--- config.mk ---
export PLATFORM = ihp-sg13g2
export DESIGN_NAME = piso_tx_scheduler_flat
export DESIGN_NICKNAME = d
export VERILOG_FILES = /design/src/rtl/piso_tx_scheduler_if.sv /design/src/rtl/piso_tx_scheduler.sv /design/src/flat_wrapper.sv
export SDC_FILE = /design/constraint.sdc
export NUM_CORES = 1
export LEC_CHECK = 0
export ABC_AREA = 1
export ABC_CLOCK_PERIOD_IN_PS = 3000
export BUFFER_PORTS_ARGS = -buffer_cell sg13g2_buf_2
export CORE_UTILIZATION = 40
export DETAILED_ROUTE_END_ITERATION = 7
export GPL_TIMING_DRIVEN = 1
export PLACE_DENSITY = 0.69
export RECOVER_POWER = 50
export REMOVE_ABC_BUFFERS = 1
export SLEW_MARGIN = 20
export SYNTH_ARGS = -nofsm -noshare
export SYNTH_HDL_FRONTEND = slang
export SYNTH_SLANG_ARGS = --single-unit
--- constraint.sdc ---
create_clock -name clk -period 3 [get_ports clk]
set_input_delay 0.3 -clock clk [delete_from_list [all_inputs] [get_ports clk]]
set_output_delay 0.3 -clock clk [all_outputs]
set_load 0.01 [all_outputs]
--- src/rtl/piso_tx_scheduler_if.sv ---
// Bundle between the parallel producers and the serializer: requests, words,
// grants and the serial-line qualifiers.
interface piso_tx_scheduler_if #(
    parameter int WIDTH = 8,
    parameter int NREQ  = 4
);
    localparam int ID_W = (NREQ > 1) ? $clog2(NREQ) : 1;

    logic [NREQ-1:0]       req;
    logic [NREQ*WIDTH-1:0] data_in;
    logic [NREQ-1:0]       gnt;
    logic                  Q;
    logic                  frame;
    logic [ID_W-1:0]       src_id;
    logic                  busy;
    logic                  done;

    modport master (
        output req, data_in,
        input  gnt, Q, frame, src_id, busy, done
    );

    modport slave (
        input  req, data_in,
        output gnt, Q, frame, src_id, busy, done
    );
endinterface

--- src/rtl/piso_tx_scheduler.sv ---
// Round-robin arbiter feeding one shared PISO shift register; words leave MSB
// first with a frame qualifier and an optional idle gap between words.
module piso_tx_scheduler #(
    parameter int WIDTH      = 8,
    parameter int NREQ       = 4,
    parameter int GAP_CYCLES = 1
) (
    input  logic               clk,
    input  logic               rst,
    piso_tx_scheduler_if.slave bus
);
    localparam int ID_W  = (NREQ > 1) ? $clog2(NREQ) : 1;
    localparam int CNT_W = $clog2(WIDTH);

    typedef enum logic [1:0] {IDLE, SHIFT, GAP} state_t;

    state_t           state_reg;
    logic [WIDTH-1:0] shift_reg;
    logic [CNT_W-1:0] bit_cnt_reg;
    logic [3:0]       gap_cnt_reg;
    logic [ID_W-1:0]  ptr_reg;
    logic [ID_W-1:0]  src_id_reg;
    logic [NREQ-1:0]  gnt_reg;
    logic             q_reg;
    logic             frame_reg;
    logic             busy_reg;
    logic             done_reg;

    logic [WIDTH-1:0] words [NREQ];
    logic [NREQ-1:0]  req_rot;
    logic [ID_W:0]    win_sum;
    logic [ID_W-1:0]  winner;
    logic [ID_W-1:0]  ptr_next;
    logic             found;
    logic             last_bit;
    logic             load;

    generate
        for (genvar gi = 0; gi < NREQ; gi++) begin : g_word
            assign words[gi] = bus.data_in[gi*WIDTH +: WIDTH];
        end
    endgenerate

    // Rotate requests so bit 0 is the current priority holder.
    assign req_rot = NREQ'({bus.req, bus.req} >> ptr_reg);
    assign found   = |bus.req;

    always_comb begin
        win_sum = '0;
        for (int k = NREQ - 1; k >= 0; k--) begin
            if (req_rot[k]) begin
                win_sum = {1'b0, ptr_reg} + (ID_W+1)'(k);
            end
        end
        if (win_sum >= (ID_W+1)'(NREQ)) begin
            winner = ID_W'(win_sum - (ID_W+1)'(NREQ));
        end else begin
            winner = win_sum[ID_W-1:0];
        end
        ptr_next = (winner == ID_W'(NREQ - 1)) ? '0 : winner + 1'b1;
    end

    assign last_bit = (bit_cnt_reg == CNT_W'(WIDTH - 1));
    // With no gap, the edge ending a word may immediately start the next one.
    assign load = found && ((state_reg == IDLE) ||
                            ((state_reg == SHIFT) && last_bit && (GAP_CYCLES == 0)));

    always_ff @(posedge clk or negedge rst) begin
        if (!rst) begin
            state_reg   <= IDLE;
            shift_reg   <= '0;
            bit_cnt_reg <= '0;
            gap_cnt_reg <= '0;
            ptr_reg     <= '0;
            src_id_reg  <= '0;
            gnt_reg     <= '0;
            q_reg       <= 1'b0;
            frame_reg   <= 1'b0;
            busy_reg    <= 1'b0;
            done_reg    <= 1'b0;
        end else begin
            gnt_reg  <= '0;
            done_reg <= 1'b0;
            if (load) begin
                state_reg   <= SHIFT;
                shift_reg   <= words[winner];
                q_reg       <= words[winner][WIDTH-1];
                bit_cnt_reg <= '0;
                src_id_reg  <= winner;
                gnt_reg     <= NREQ'(1) << winner;
                ptr_reg     <= ptr_next;
                frame_reg   <= 1'b1;
                busy_reg    <= 1'b1;
                done_reg    <= (state_reg == SHIFT);
            end else begin
                case (state_reg)
                    IDLE: begin
                        busy_reg <= 1'b0;
                    end
                    SHIFT: begin
                        if (last_bit) begin
                            done_reg  <= 1'b1;
                            q_reg     <= 1'b0;
                            frame_reg <= 1'b0;
                            if (GAP_CYCLES > 0) begin
                                state_reg   <= GAP;
                                gap_cnt_reg <= '0;
                                busy_reg    <= 1'b1;
                            end else begin
                                state_reg <= IDLE;
                                busy_reg  <= 1'b0;
                            end
                        end else begin
                            shift_reg   <= shift_reg << 1;
                            q_reg       <= shift_reg[WIDTH-2];
                            bit_cnt_reg <= bit_cnt_reg + 1'b1;
                        end
                    end
                    GAP: begin
                        if (gap_cnt_reg == 4'(GAP_CYCLES - 1)) begin
                            state_reg <= IDLE;
                            busy_reg  <= 1'b0;
                        end else begin
                            gap_cnt_reg <= gap_cnt_reg + 4'd1;
                        end
                    end
                    default: begin
                        state_reg <= IDLE;
                        busy_reg  <= 1'b0;
                    end
                endcase
            end
        end
    end

    assign bus.gnt    = gnt_reg;
    assign bus.Q      = q_reg;
    assign bus.frame  = frame_reg;
    assign bus.src_id = src_id_reg;
    assign bus.busy   = busy_reg;
    assign bus.done   = done_reg;
endmodule

--- src/flat_wrapper.sv ---
// flat-port wrapper written by rule: the top's interface ports become plain ports
module piso_tx_scheduler_flat 
#(
    parameter int WIDTH      = 8,
    parameter int NREQ       = 4,
    parameter int GAP_CYCLES = 1
)
  (clk, rst, bus_req, bus_data_in, bus_gnt, bus_Q, bus_frame, bus_src_id, bus_busy, bus_done);
  piso_tx_scheduler_if #(.WIDTH(WIDTH), .NREQ(NREQ)) bus_i ();
  input  logic clk;
  input  logic rst;
  input wire logic [$bits(bus_i.req)-1:0] bus_req;
  input wire logic [$bits(bus_i.data_in)-1:0] bus_data_in;
  output wire logic [$bits(bus_i.gnt)-1:0] bus_gnt;
  output wire logic [$bits(bus_i.Q)-1:0] bus_Q;
  output wire logic [$bits(bus_i.frame)-1:0] bus_frame;
  output wire logic [$bits(bus_i.src_id)-1:0] bus_src_id;
  output wire logic [$bits(bus_i.busy)-1:0] bus_busy;
  output wire logic [$bits(bus_i.done)-1:0] bus_done;
  assign bus_i.req = bus_req;
  assign bus_i.data_in = bus_data_in;
  assign bus_gnt = bus_i.gnt;
  assign bus_Q = bus_i.Q;
  assign bus_frame = bus_i.frame;
  assign bus_src_id = bus_i.src_id;
  assign bus_busy = bus_i.busy;
  assign bus_done = bus_i.done;
  piso_tx_scheduler #(.WIDTH(WIDTH), .NREQ(NREQ), .GAP_CYCLES(GAP_CYCLES)) u_core (.clk(clk), .rst(rst), .bus(bus_i));
endmodule
==> reports/metrics.yaml, run 1 <==
ys_ff_latch: 28
htreeDepth: 2
die_h_um: 124.1
cts_tree: "built"
port_buffers: 47
cts_made_buffers: 5
start_util_pct: 41.18
power_density_nw_per_um2: 477.3
cts_resized: 0
cts_root_buf: "buf_4"
placementRows: 23
drc_errors: 0
dp_hpwl_mm: 5.148
diodes: 0
final_cell_area_um2: 3649
chipWidth_um: 124.1
min_period_ns: 1.640
hold_buffers: 0
fin_setup_tns_ns: 0
maxSlewHeadroom_pct: 82.06
hold_viol_final: 0
gp_congestion: 0.5874
antenna_found_initial: 0
ant_nets: 0
synth-compound-area-share_pct: 11.87
wl_metal3_mm: 3.021
clk_latency_ns: 0.20
max-vdd-ir-drop_mv: 3.183
yosys.area_share.simple_pct: 37.79
vias: 1584
p_leak_nw: 264.0
critPathBufInv: 2
holdWs_ns: 0.2944
drt-total-wl_mm: 6.232
synth_xor_area_share_pct: 0.4566
max_freq_mhz: 609.7
boundaryPins: 48
worst_slew_pin_slew_ns: 0.4499
synth_top_area_share_pct: 43.15
cp-end-kind: "register"
timing.final.crit_share_pct: 54.68
drv_fanout: 0
syn_inst: 231
grt_max_degree: 9
syn_area_um2: 3179
outcome: "finished, final reports clean"
maxSlewViolCount: 0
initialDrtViolationCount: 31
path_clk_slew_ns: 0.05
grt_usage_pct: 5.807
rsz0062_at_grt: "false"
top_layer: "Metal4"
clock_skew_ns: 0.003843
cts_max_path_buffers: 2
placed_area_um2: 3598
path_cells: "inv_8, nand2_2, nand3_1, nand2_2, nor2b_1, nor2b_2, nand2_2, nand2_2, buf_1, nand2_2, nor2b_1, nor2_1, nand2_1, nand2_1, nand2_1"
cp.required_ns: 3.08
hp-class: "reg -> reg"
grt_overflow: 0
area_delta_synth_final_pct: 14.78
synth.distinct_cells: 30
yosysTopAreaCell: "dfrbpq_1"
layout.nets: 328
taps: 0
largest_register_ffs: 7
worst_path_most_repeated_cell: "nand2_2"
syn_avg_cell_area_um2: 13.76
crit_family: "simple AND/OR/NAND/NOR gates"
cts_sinks: 28
critPathMaxStageDelay_ns: 0.33
crit_type: "reg -> reg"
synth_mux_area_share_pct: 0
die_area_um2: 15410
firstDrtPassIters: 4
core_um2: 7720
final_core_util_pct: 47.26
route.metal4.wl_um: 36
avgRoutedWirePerCell_um: 21.64
layout_commonest_cell: "nand2_1"
yosys_warnings: 1
cap_viol_max_count: 0
critPathMaxFanout: 8
synth_comb_area_leader: "simple AND/OR/NAND/NOR gates"
crit_path_top_delay_cell: "dfrbpq_1"
vias_per_cell: 5.500
drt-metal2-wl_mm: 3.175
grt_pass1_vias: 1705
seq_area_frac_synth_pct: 43.15
post-cts-setup-buffers: 0
fillCellCount: 506
drive_above_1_share_pct: 25.00
cp-start-kind: "register"
worst-r2r-setup-slack_ns: 1.36
grt_pass1_wl_mm: 10.05
arrival_ns: 1.72
final_cell_mix: "59 x nand2_1, 35 x buf_2, 28 x dfrbpq_1"
setup_viol: 0
synthTopCellsByArea: "dfrbpq_1 43%, nand2_1 13%, nand3_1 5.1%, a21oi_1 4.9%, nor2b_1 4.3%"
p_total_mw: 1.742
worst register-to-register path, stage by stage (launching register included):
cell and delay, ns:
dfrbpq_1 0.33, inv_8 0.08, nand2_2 0.05, nand3_1 0.13, nand2_2 0.08, nor2b_1 0.05, nor2b_2 0.08, nand2_2 0.07
nand2_2 0.06, buf_1 0.18, nand2_2 0.15, nor2b_1 0.08, nor2_1 0.05, nand2_1 0.06, nand2_1 0.06, nand2_1 0.03
area by class of cell:
class | instances | area [µm²] | share of cell area [%]
Clock buffer | 5 | 72.58 | 1.989
Inverter | 21 | 134.3 | 3.680
Multi-Input combinational cell | 177 | 1593 | 43.66
Sequential cell | 28 | 1372 | 37.59
Timing Repair Buffer | 57 | 477.2 | 13.08
stage by stage:
| stage | setup slack [ns] | cells |
|---|---|---|
| 2_1_floorplan | 1.307 | 226 |
| 3_3_place_gp | 1.240 | 283 |
| 3_5_place_dp | 1.290 | 283 |
| 4_1_cts | 1.365 | 288 |
| 5_1_grt | 1.194 | 288 |
| 6_report | 1.360 | 288 |
per-layer routing:
metal,vias to the layer above,track usage (%)
Metal3,10,10.09
Metal5,-,0
Metal2,691,13.54
Metal4,0,0
Metal1,883,-
synth_stat cells:
| library cell | instances |
|---|---|
| a221oi_1 | 1 |
| o21ai_1 | 7 |
| a22oi_1 | 1 |
| nor3_1 | 5 |
| buf_4 | 1 |
| nand2b_1 | 2 |
| inv_1 | 18 |
| inv_8 | 1 |
| and2_1 | 1 |
| nor2b_1 | 15 |
| a21o_1 | 6 |
| a21oi_2 | 4 |
| nand2b_2 | 1 |
| and2_2 | 1 |
| nand3_1 | 18 |
| xnor2_1 | 1 |
| nand2_2 | 12 |
| a21oi_1 | 17 |
| inv_2 | 1 |
| nor4_1 | 1 |
| inv_4 | 1 |
| nand3b_1 | 1 |
| nand2_1 | 59 |
| buf_2 | 2 |
| dfrbpq_1 | 28 |
| nor2_1 | 13 |
| nor2b_2 | 1 |
| buf_8 | 2 |
| nor3_2 | 1 |
| nor2_2 | 9 |
worst paths after layout:
kind | startpoint | end | cells past startpoint
min in group asynchronous | rst | u_core.shift_reg[5]$_DFFE_PN0P_ | 1
max in group asynchronous | rst | u_core.bus.gnt[0]$_DFF_PN0_ | 4
worst min-delay path | u_core.bus.src_id[0]$_DFFE_PN0P_ | u_core.bus.src_id[0]$_DFFE_PN0P_ | 2
worst max-delay path | u_core.ptr_reg[0]$_DFFE_PN0P_ | u_core.shift_reg[5]$_DFFE_PN0P_ | 15
worst min register to register | u_core.bus.src_id[0]$_DFFE_PN0P_ | u_core.bus.src_id[0]$_DFFE_PN0P_ | 2
worst max register to register | u_core.ptr_reg[0]$_DFFE_PN0P_ | u_core.shift_reg[5]$_DFFE_PN0P_ | 15
power breakdown:
part	switching [mW]	internal [mW]
clock	0.0755	0.0617
combinational	0.532	0.317
sequential	0.0552	0.700
kinds of logic (layout without fill, tap and decap cells):
group | count (synthesis) | count (layout)
AO/OA/AOI/OAI | 36 | 36
XOR/XNOR | 1 | 1
buffers and inverters | 26 | 83
flip-flops | 28 | 28
AND/OR/NAND/NOR | 140 | 140
Power figures use the tool's default switching activity.
==> run 2: changes to the inputs <==
--- a/config.mk
+++ b/config.mk
@@ -6,12 +6,12 @@
 export NUM_CORES = 1
 export LEC_CHECK = 0
 export ABC_AREA = 1
-export ABC_CLOCK_PERIOD_IN_PS = 3000
+export ABC_CLOCK_PERIOD_IN_PS = 1300
 export BUFFER_PORTS_ARGS = -buffer_cell sg13g2_buf_2
 export CORE_UTILIZATION = 40
 export DETAILED_ROUTE_END_ITERATION = 7
 export GPL_TIMING_DRIVEN = 1
-export PLACE_DENSITY = 0.69
+export PLACE_DENSITY = 0.71
 export RECOVER_POWER = 50
 export REMOVE_ABC_BUFFERS = 1
 export SLEW_MARGIN = 20
==> constraint.sdc (replaced) <==
create_clock -name clk -period 1.3 [get_ports clk]
set_input_delay 0.13 -clock clk [delete_from_list [all_inputs] [get_ports clk]]
set_output_delay 0.13 -clock clk [all_outputs]
set_load 0.01 [all_outputs]
==> reports/metrics.yaml, run 2 (synthesized netlist as in run 1, its figures left out) <==
rsz0062_at_grt: "true"
dp_hpwl_mm: 5.113  # -0.67%
placementRows: 23  # unchanged
chipWidth_um: 124.1  # unchanged
largest_register_ffs: 7  # unchanged
fillCellCount: 470  # -7.1%
taps: 0  # unchanged
dp.cells: 308  # +8.8%
holdPathEnd: "u_core.shift_reg[0]$_DFFE_PN0P_"
timing.final.ws_setup_ns: -0.08085  # -1.441 ns
clk_latency_ns: 0.19  # about the same
timing.final.crit_share_pct: 106.2  # +52 points
route.metal4.wl_um: 144  # +300%
outcome: "finished, violations left"
grt_usage_pct: 5.833  # +0.026 points
failed_checks: "negative setup slack"
die_area_um2: 15410  # unchanged
rr_worst_depth: 14  # -1
clock_skew_ns: 0.002891  # -0.0009522 ns
drive_above_1_share_pct: 37.15  # +12 points
cts_made_buffers: 5  # unchanged
drt-metal2-wl_mm: 3.356  # +5.7%
vias_per_cell: 5.412  # -1.6%
r2r-start: "u_core.ptr_reg[0]$_DFFE_PN0P_"
hold_buffers: 0  # unchanged
min_period_ns: 1.381  # -0.2594 ns
cts_max_path_buffers: 2  # unchanged
area_delta_synth_final_pct: 29.91
path_clk_slew_ns: 0.05  # about the same
worstReg2RegEnd: "u_core.bus.Q$_DFFE_PN0P_"
hp-start: "bus_data_in[16]"
antenna_found_initial: 0  # unchanged
grt_max_degree: 9  # unchanged
cts_root_buf: "buf_4"
critPathMaxFanout: 7  # -1
wl_metal3_mm: 3.024  # about the same
top_layer: "Metal4"
cts_tree: "built"
layout.cells.non_filler: 323  # +12%
whs_path_depth: 5  # +3
max_freq_mhz: 724.2  # +19%
hold_viol_final: 0  # unchanged
drt-total-wl_mm: 6.525  # +4.7%
diodes: 0  # unchanged
die_h_um: 124.1  # unchanged
cap_viol_max_count: 0  # unchanged
crit_type: "reg -> reg"
gp_congestion: 0.5690  # -3.1%
hp-class: "in -> reg"
maxSlewHeadroom_pct: 90.86  # +8.8 points
layout.nets: 363  # +11%
grt_overflow: 0  # unchanged
vias: 1748  # +10%
setup_viol: 11  # +11
maxSlewViolCount: 0  # unchanged
worst-r2r-setup-slack_ns: -0.08  # -1.44 ns
cts_sinks: 28  # unchanged
avgRoutedWirePerCell_um: 20.20  # -6.6%
multi_input_area_um2: 1684  # +5.7%
cp-start-kind: "register"
initialDrtViolationCount: 66  # +110%
drv_fanout: 0  # unchanged
layout_commonest_cell: "buf_2"
worst_slew_pin_slew_ns: 0.2292  # -0.2207 ns
core_um2: 7720  # unchanged
ant_nets: 0  # unchanged
cp.required_ns: 1.38  # -1.70 ns
arrival_ns: 1.46  # -0.26 ns
cp-end-kind: "register"
drc_errors: 0  # unchanged
port_buffers: 47  # unchanged
final_cell_mix: "52 x buf_2, 47 x nand2_1, 34 x buf_1"
holdWs_ns: 0.2031  # -0.09130 ns
firstDrtPassIters: 4  # unchanged
grt_pass1_wl_mm: 10.32  # +2.6%
regArea_um2: 1374  # +0.13%
htreeDepth: 2  # unchanged
boundaryPins: 48  # unchanged
grt_pass1_vias: 1780  # +4.4%
start_util_pct: 41.18  # unchanged
==> run 2: final cells by class <==
type	count	share of cell area (%)
Multi-Input combinational cell	177	40.77
Sequential cell	28	33.26
Timing Repair Buffer	92	20.83
Inverter	21	3.383
Clock buffer	5	1.757
==> run 2: per-layer routing <==
layer   vias up  track usage (%)
Metal5        -                0
Metal4        0                0
Metal3       31            10.13
Metal2      763            13.60
Metal1      954                -
==> run 2: how the worst max path moves through the flow <==
stage	startpoint	slack [ns]	depth (start not counted)	endpoint
detailed placement	u_core.ptr_reg[1]$_DFFE_PN0P_	-0.08	10	u_core.ptr_reg[1]$_DFFE_PN0P_
finish	u_core.ptr_reg[0]$_DFFE_PN0P_	-0.08	14	u_core.bus.Q$_DFFE_PN0P_
CTS	u_core.ptr_reg[0]$_DFFE_PN0P_	-0.06	14	u_core.bus.Q$_DFFE_PN0P_
global route	u_core.ptr_reg[0]$_DFFE_PN0P_	-0.22	14	u_core.shift_reg[0]$_DFFE_PN0P_
global placement	u_core.ptr_reg[1]$_DFFE_PN0P_	-0.05	10	u_core.ptr_reg[1]$_DFFE_PN0P_
floorplan	u_core.state_reg[0]$_DFFE_PN0P_	-0.26	7	u_core.ptr_reg[1]$_DFFE_PN0P_
==> run 2: per-stage QoR <==
step | setup WS, ns | instance area, µm² | util (%) | TNS (ns)
floorplan | -0.2557 | 3099 | - | -2.044
global placement | -0.04624 | 3807 | 49.31 | -0.1539
detailed placement | -0.07884 | 3807 | 49.31 | -0.3482
CTS | -0.05936 | 3957 | 51.26 | -0.3597
global route | -0.2237 | 4130 | 53.49 | -2.244
finish | -0.08085 | 4130 | 53.49 | -0.5166
==> run 2: what timing repair did <==
item,in CTS,in global routing
setup buffers,4,6
resized for setup,9,28
pin swaps,5,12
endpoints found under the setup margin,11,16
hold endpoints to repair,0,0
==> run 2: worst max-delay path: stages (launching register included) <==
cell	delay (ns)
dfrbpq_1	0.19
buf_8	0.09
inv_8	0.03
nand2_2	0.03
nand3_1	0.13
a21oi_1	0.13
nand2_2	0.08
buf_1	0.08
a21oi_2	0.17
nand2_2	0.10
nor2b_1	0.08
a21oi_1	0.04
nand2_1	0.04
nand2_1	0.05
nand2_1	0.03
Power of run 2 is left out: the tool's default activity adds up to more than one toggle a clock period on the data nets, which glitch-free logic cannot reach.
==> run 3: changes to the inputs <==
==> constraint.sdc (replaced) <==
create_clock -name clk -period 1.3 [get_ports clk]
set_input_delay 0.26 -clock clk [delete_from_list [all_inputs] [get_ports clk]]
set_output_delay 0.26 -clock clk [all_outputs]
set_load 0.01 [all_outputs]
==> reports/metrics.yaml, run 3 (synthesized netlist as in run 1, its figures left out) <==
p_leak_nw: 245.5
intPower_mw: 2.990
cts_max_path_buffers: 2  # unchanged
crit_family: "simple AND/OR/NAND/NOR gates"
drive_above_1_share_pct: 34.95  # -2.2 points
gp_congestion: 0.5660  # -0.53%
min_period_ns: 1.372  # -0.008533 ns
outcome: "finished, violations left"
hp-start: "u_core.shift_reg[0]$_DFFE_PN0P_"
crit_path_top_delay_cell: "dfrbpq_2"
p_seq_share_pct: 36.1
crit_path_end: "u_core.shift_reg[0]$_DFFE_PN0P_"
avgRoutedWirePerCell_um: 19.55  # -3.2%
cp.required_ns: 1.38  # about the same
grt_usage_pct: 5.984  # +0.15 points
arrival_ns: 1.45  # about the same
sw_frac_of_total_pct: 36.73
diodes: 0  # unchanged
clock_power_share_pct: 6.4
worstSetupPathDepth: 16  # +2
vias: 1739  # -0.51%
rr_worst_depth: 16  # +2
die_h_um: 124.1  # unchanged
worst-r2r-setup-slack_ns: -0.07  # about the same
grt_overflow: 0  # unchanged
worst_slew_pin_slew_ns: 0.2364  # +0.007160 ns
cts_made_buffers: 5  # unchanged
cts_tree: "built"
boundaryPins: 48  # unchanged
initialDrtViolationCount: 97  # +47%
grt_pass1_wl_mm: 10.67  # +3.4%
cts_sinks: 28  # unchanged
regArea_um2: 1374  # unchanged
final_cell_mix: "53 x buf_2, 51 x nand2_1, 39 x buf_1"
multi_input_area_um2: 1666  # -1.1%
power_density_nw_per_um2: 1145
cp-startpoint: "u_core.ptr_reg[0]$_DFFE_PN0P_"
path_clk_slew_ns: 0.05  # about the same
hp-class: "reg -> reg"
maxSlewHeadroom_pct: 90.57  # -0.29 points
firstDrtPassIters: 4  # unchanged
path_cells: "buf_8, inv_8, nor2_2, nor3_2, buf_1, a21oi_1, nand2_2, buf_1, a21oi_2, buf_1, nand2_2, nor2b_1, a21oi_1, nand2_1, nand2_1, nand2_1"
failed_checks: "negative setup slack"
setup_viol: 11  # unchanged
dp_hpwl_mm: 5.339  # +4.4%
timing.final.crit_share_pct: 105.6  # -0.66 points
clock_skew_ns: 0.003566  # +0.0006754 ns
max-vdd-ir-drop_mv: 16.97
grt_max_degree: 9  # unchanged
vias_per_cell: 5.286  # -2.3%
p_total_mw: 4.725
timing.final.ws_setup_ns: -0.07232  # +0.008533 ns
max_freq_mhz: 728.7  # +0.62%
critPathMaxStageDelay_ns: 0.19  # about the same
drc_errors: 0  # unchanged
drt-total-wl_mm: 6.433  # -1.4%
combinationalPowerShare_pct: 57.5
cap_viol_max_count: 0  # unchanged
htreeDepth: 2  # unchanged
worstReg2RegEnd: "u_core.shift_reg[0]$_DFFE_PN0P_"
area_delta_synth_final_pct: 29.85  # about the same
antenna_found_initial: 0  # unchanged
whs_path_depth: 2  # -3
layout_commonest_cell: "buf_2"
hold_viol_final: 0  # unchanged
die_area_um2: 15410  # unchanged
clk_latency_ns: 0.19  # about the same
holdWs_ns: 0.2966  # +0.09351 ns
chipWidth_um: 124.1  # unchanged
critPathBufInv: 5  # +2
taps: 0  # unchanged
critPathMaxFanout: 6  # -1
largest_register_ffs: 7  # unchanged
drv_fanout: 0  # unchanged
p_sw_mw: 1.735
ant_nets: 0  # unchanged
maxSlewViolCount: 0  # unchanged
core_um2: 7720  # unchanged
rsz0062_at_grt: "true"
r2r-start: "u_core.ptr_reg[0]$_DFFE_PN0P_"
crit_type: "reg -> reg"
start_util_pct: 41.18  # unchanged
grt_pass1_vias: 1824  # +2.5%
fillCellCount: 467  # -0.64%
placementRows: 23  # unchanged
port_buffers: 47  # unchanged
cp-end-kind: "register"
cts_root_buf: "buf_4"
cp-start-kind: "register"
layout.nets: 369  # +1.7%
run 3: worst min-delay path by stage:
| stage | end | slack [ns] |
|---|---|---|
| after CTS | u_core.bus.gnt[3]$_DFF_PN0_ | 0.28 |
| after global placement | u_core.bus.src_id[0]$_DFFE_PN0P_ | 0.28 |
| after floorplan | u_core.shift_reg[6]$_DFFE_PN0P_ | 0.27 |
| after global routing | u_core.shift_reg[3]$_DFFE_PN0P_ | 0.32 |
| final | u_core.shift_reg[0]$_DFFE_PN0P_ | 0.30 |
| after detailed placement | u_core.shift_reg[0]$_DFFE_PN0P_ | 0.29 |
run 3: repair_timing:
action,4_1_cts,5_1_grt
hold buffers,0,0
setup buffers,3,7
pin swaps,7,11
endpoints found under the setup margin,12,16
gates resized for setup,7,19
run 3: layout make-up:
class                   count  area share [%]
multi-input cells         177           40.35
flip-flops and latches     28           33.27
repair buffers             98           21.27
inverters                  21           3.341
clock buffers               5           1.758
run 3: power by group through the flow:
| stage | sequential (mW) | combinational (mW) | clock (mW) |
|---|---|---|---|
| 3_3_place_gp | 1.72 | 2.32 | 0 |
| 6_report | 1.70 | 2.72 | 0.301 |
| 4_1_cts | 1.71 | 2.50 | 0.315 |
| 3_5_place_dp | 1.72 | 2.37 | 0 |
| 5_1_grt | 1.73 | 3.04 | 0.339 |
| 2_1_floorplan | 1.76 | 1.44 | 0 |
run 3: stage by stage:
stage                     cells  TNS (ns)  worst slack, ns  cell area, µm²  util, %
after floorplan             226    -3.522          -0.3531            3099        -
after global placement      314   -0.6783          -0.1072            3877    50.22
after detailed placement    314    -1.222          -0.1447            3877    50.22
after CTS                   322   -0.2362         -0.03177            4010    51.94
after global routing        329    -2.309          -0.1923            4128    53.47
final                       329   -0.5364         -0.07232            4128    53.47
run 3: tightest hold or removal path: cells and delay by family (launching register included):
family	cells	cell delay, ns
flops	1	0.18
simple gates	2	0.08
run 3: layer usage:
layer	routed length (µm)	vias up	track usage [%]
Metal1	-	965	-
Metal2	3403	758	14.42
Metal3	2949	16	10.04
Metal4	80	0	0
Metal5	0	-	0
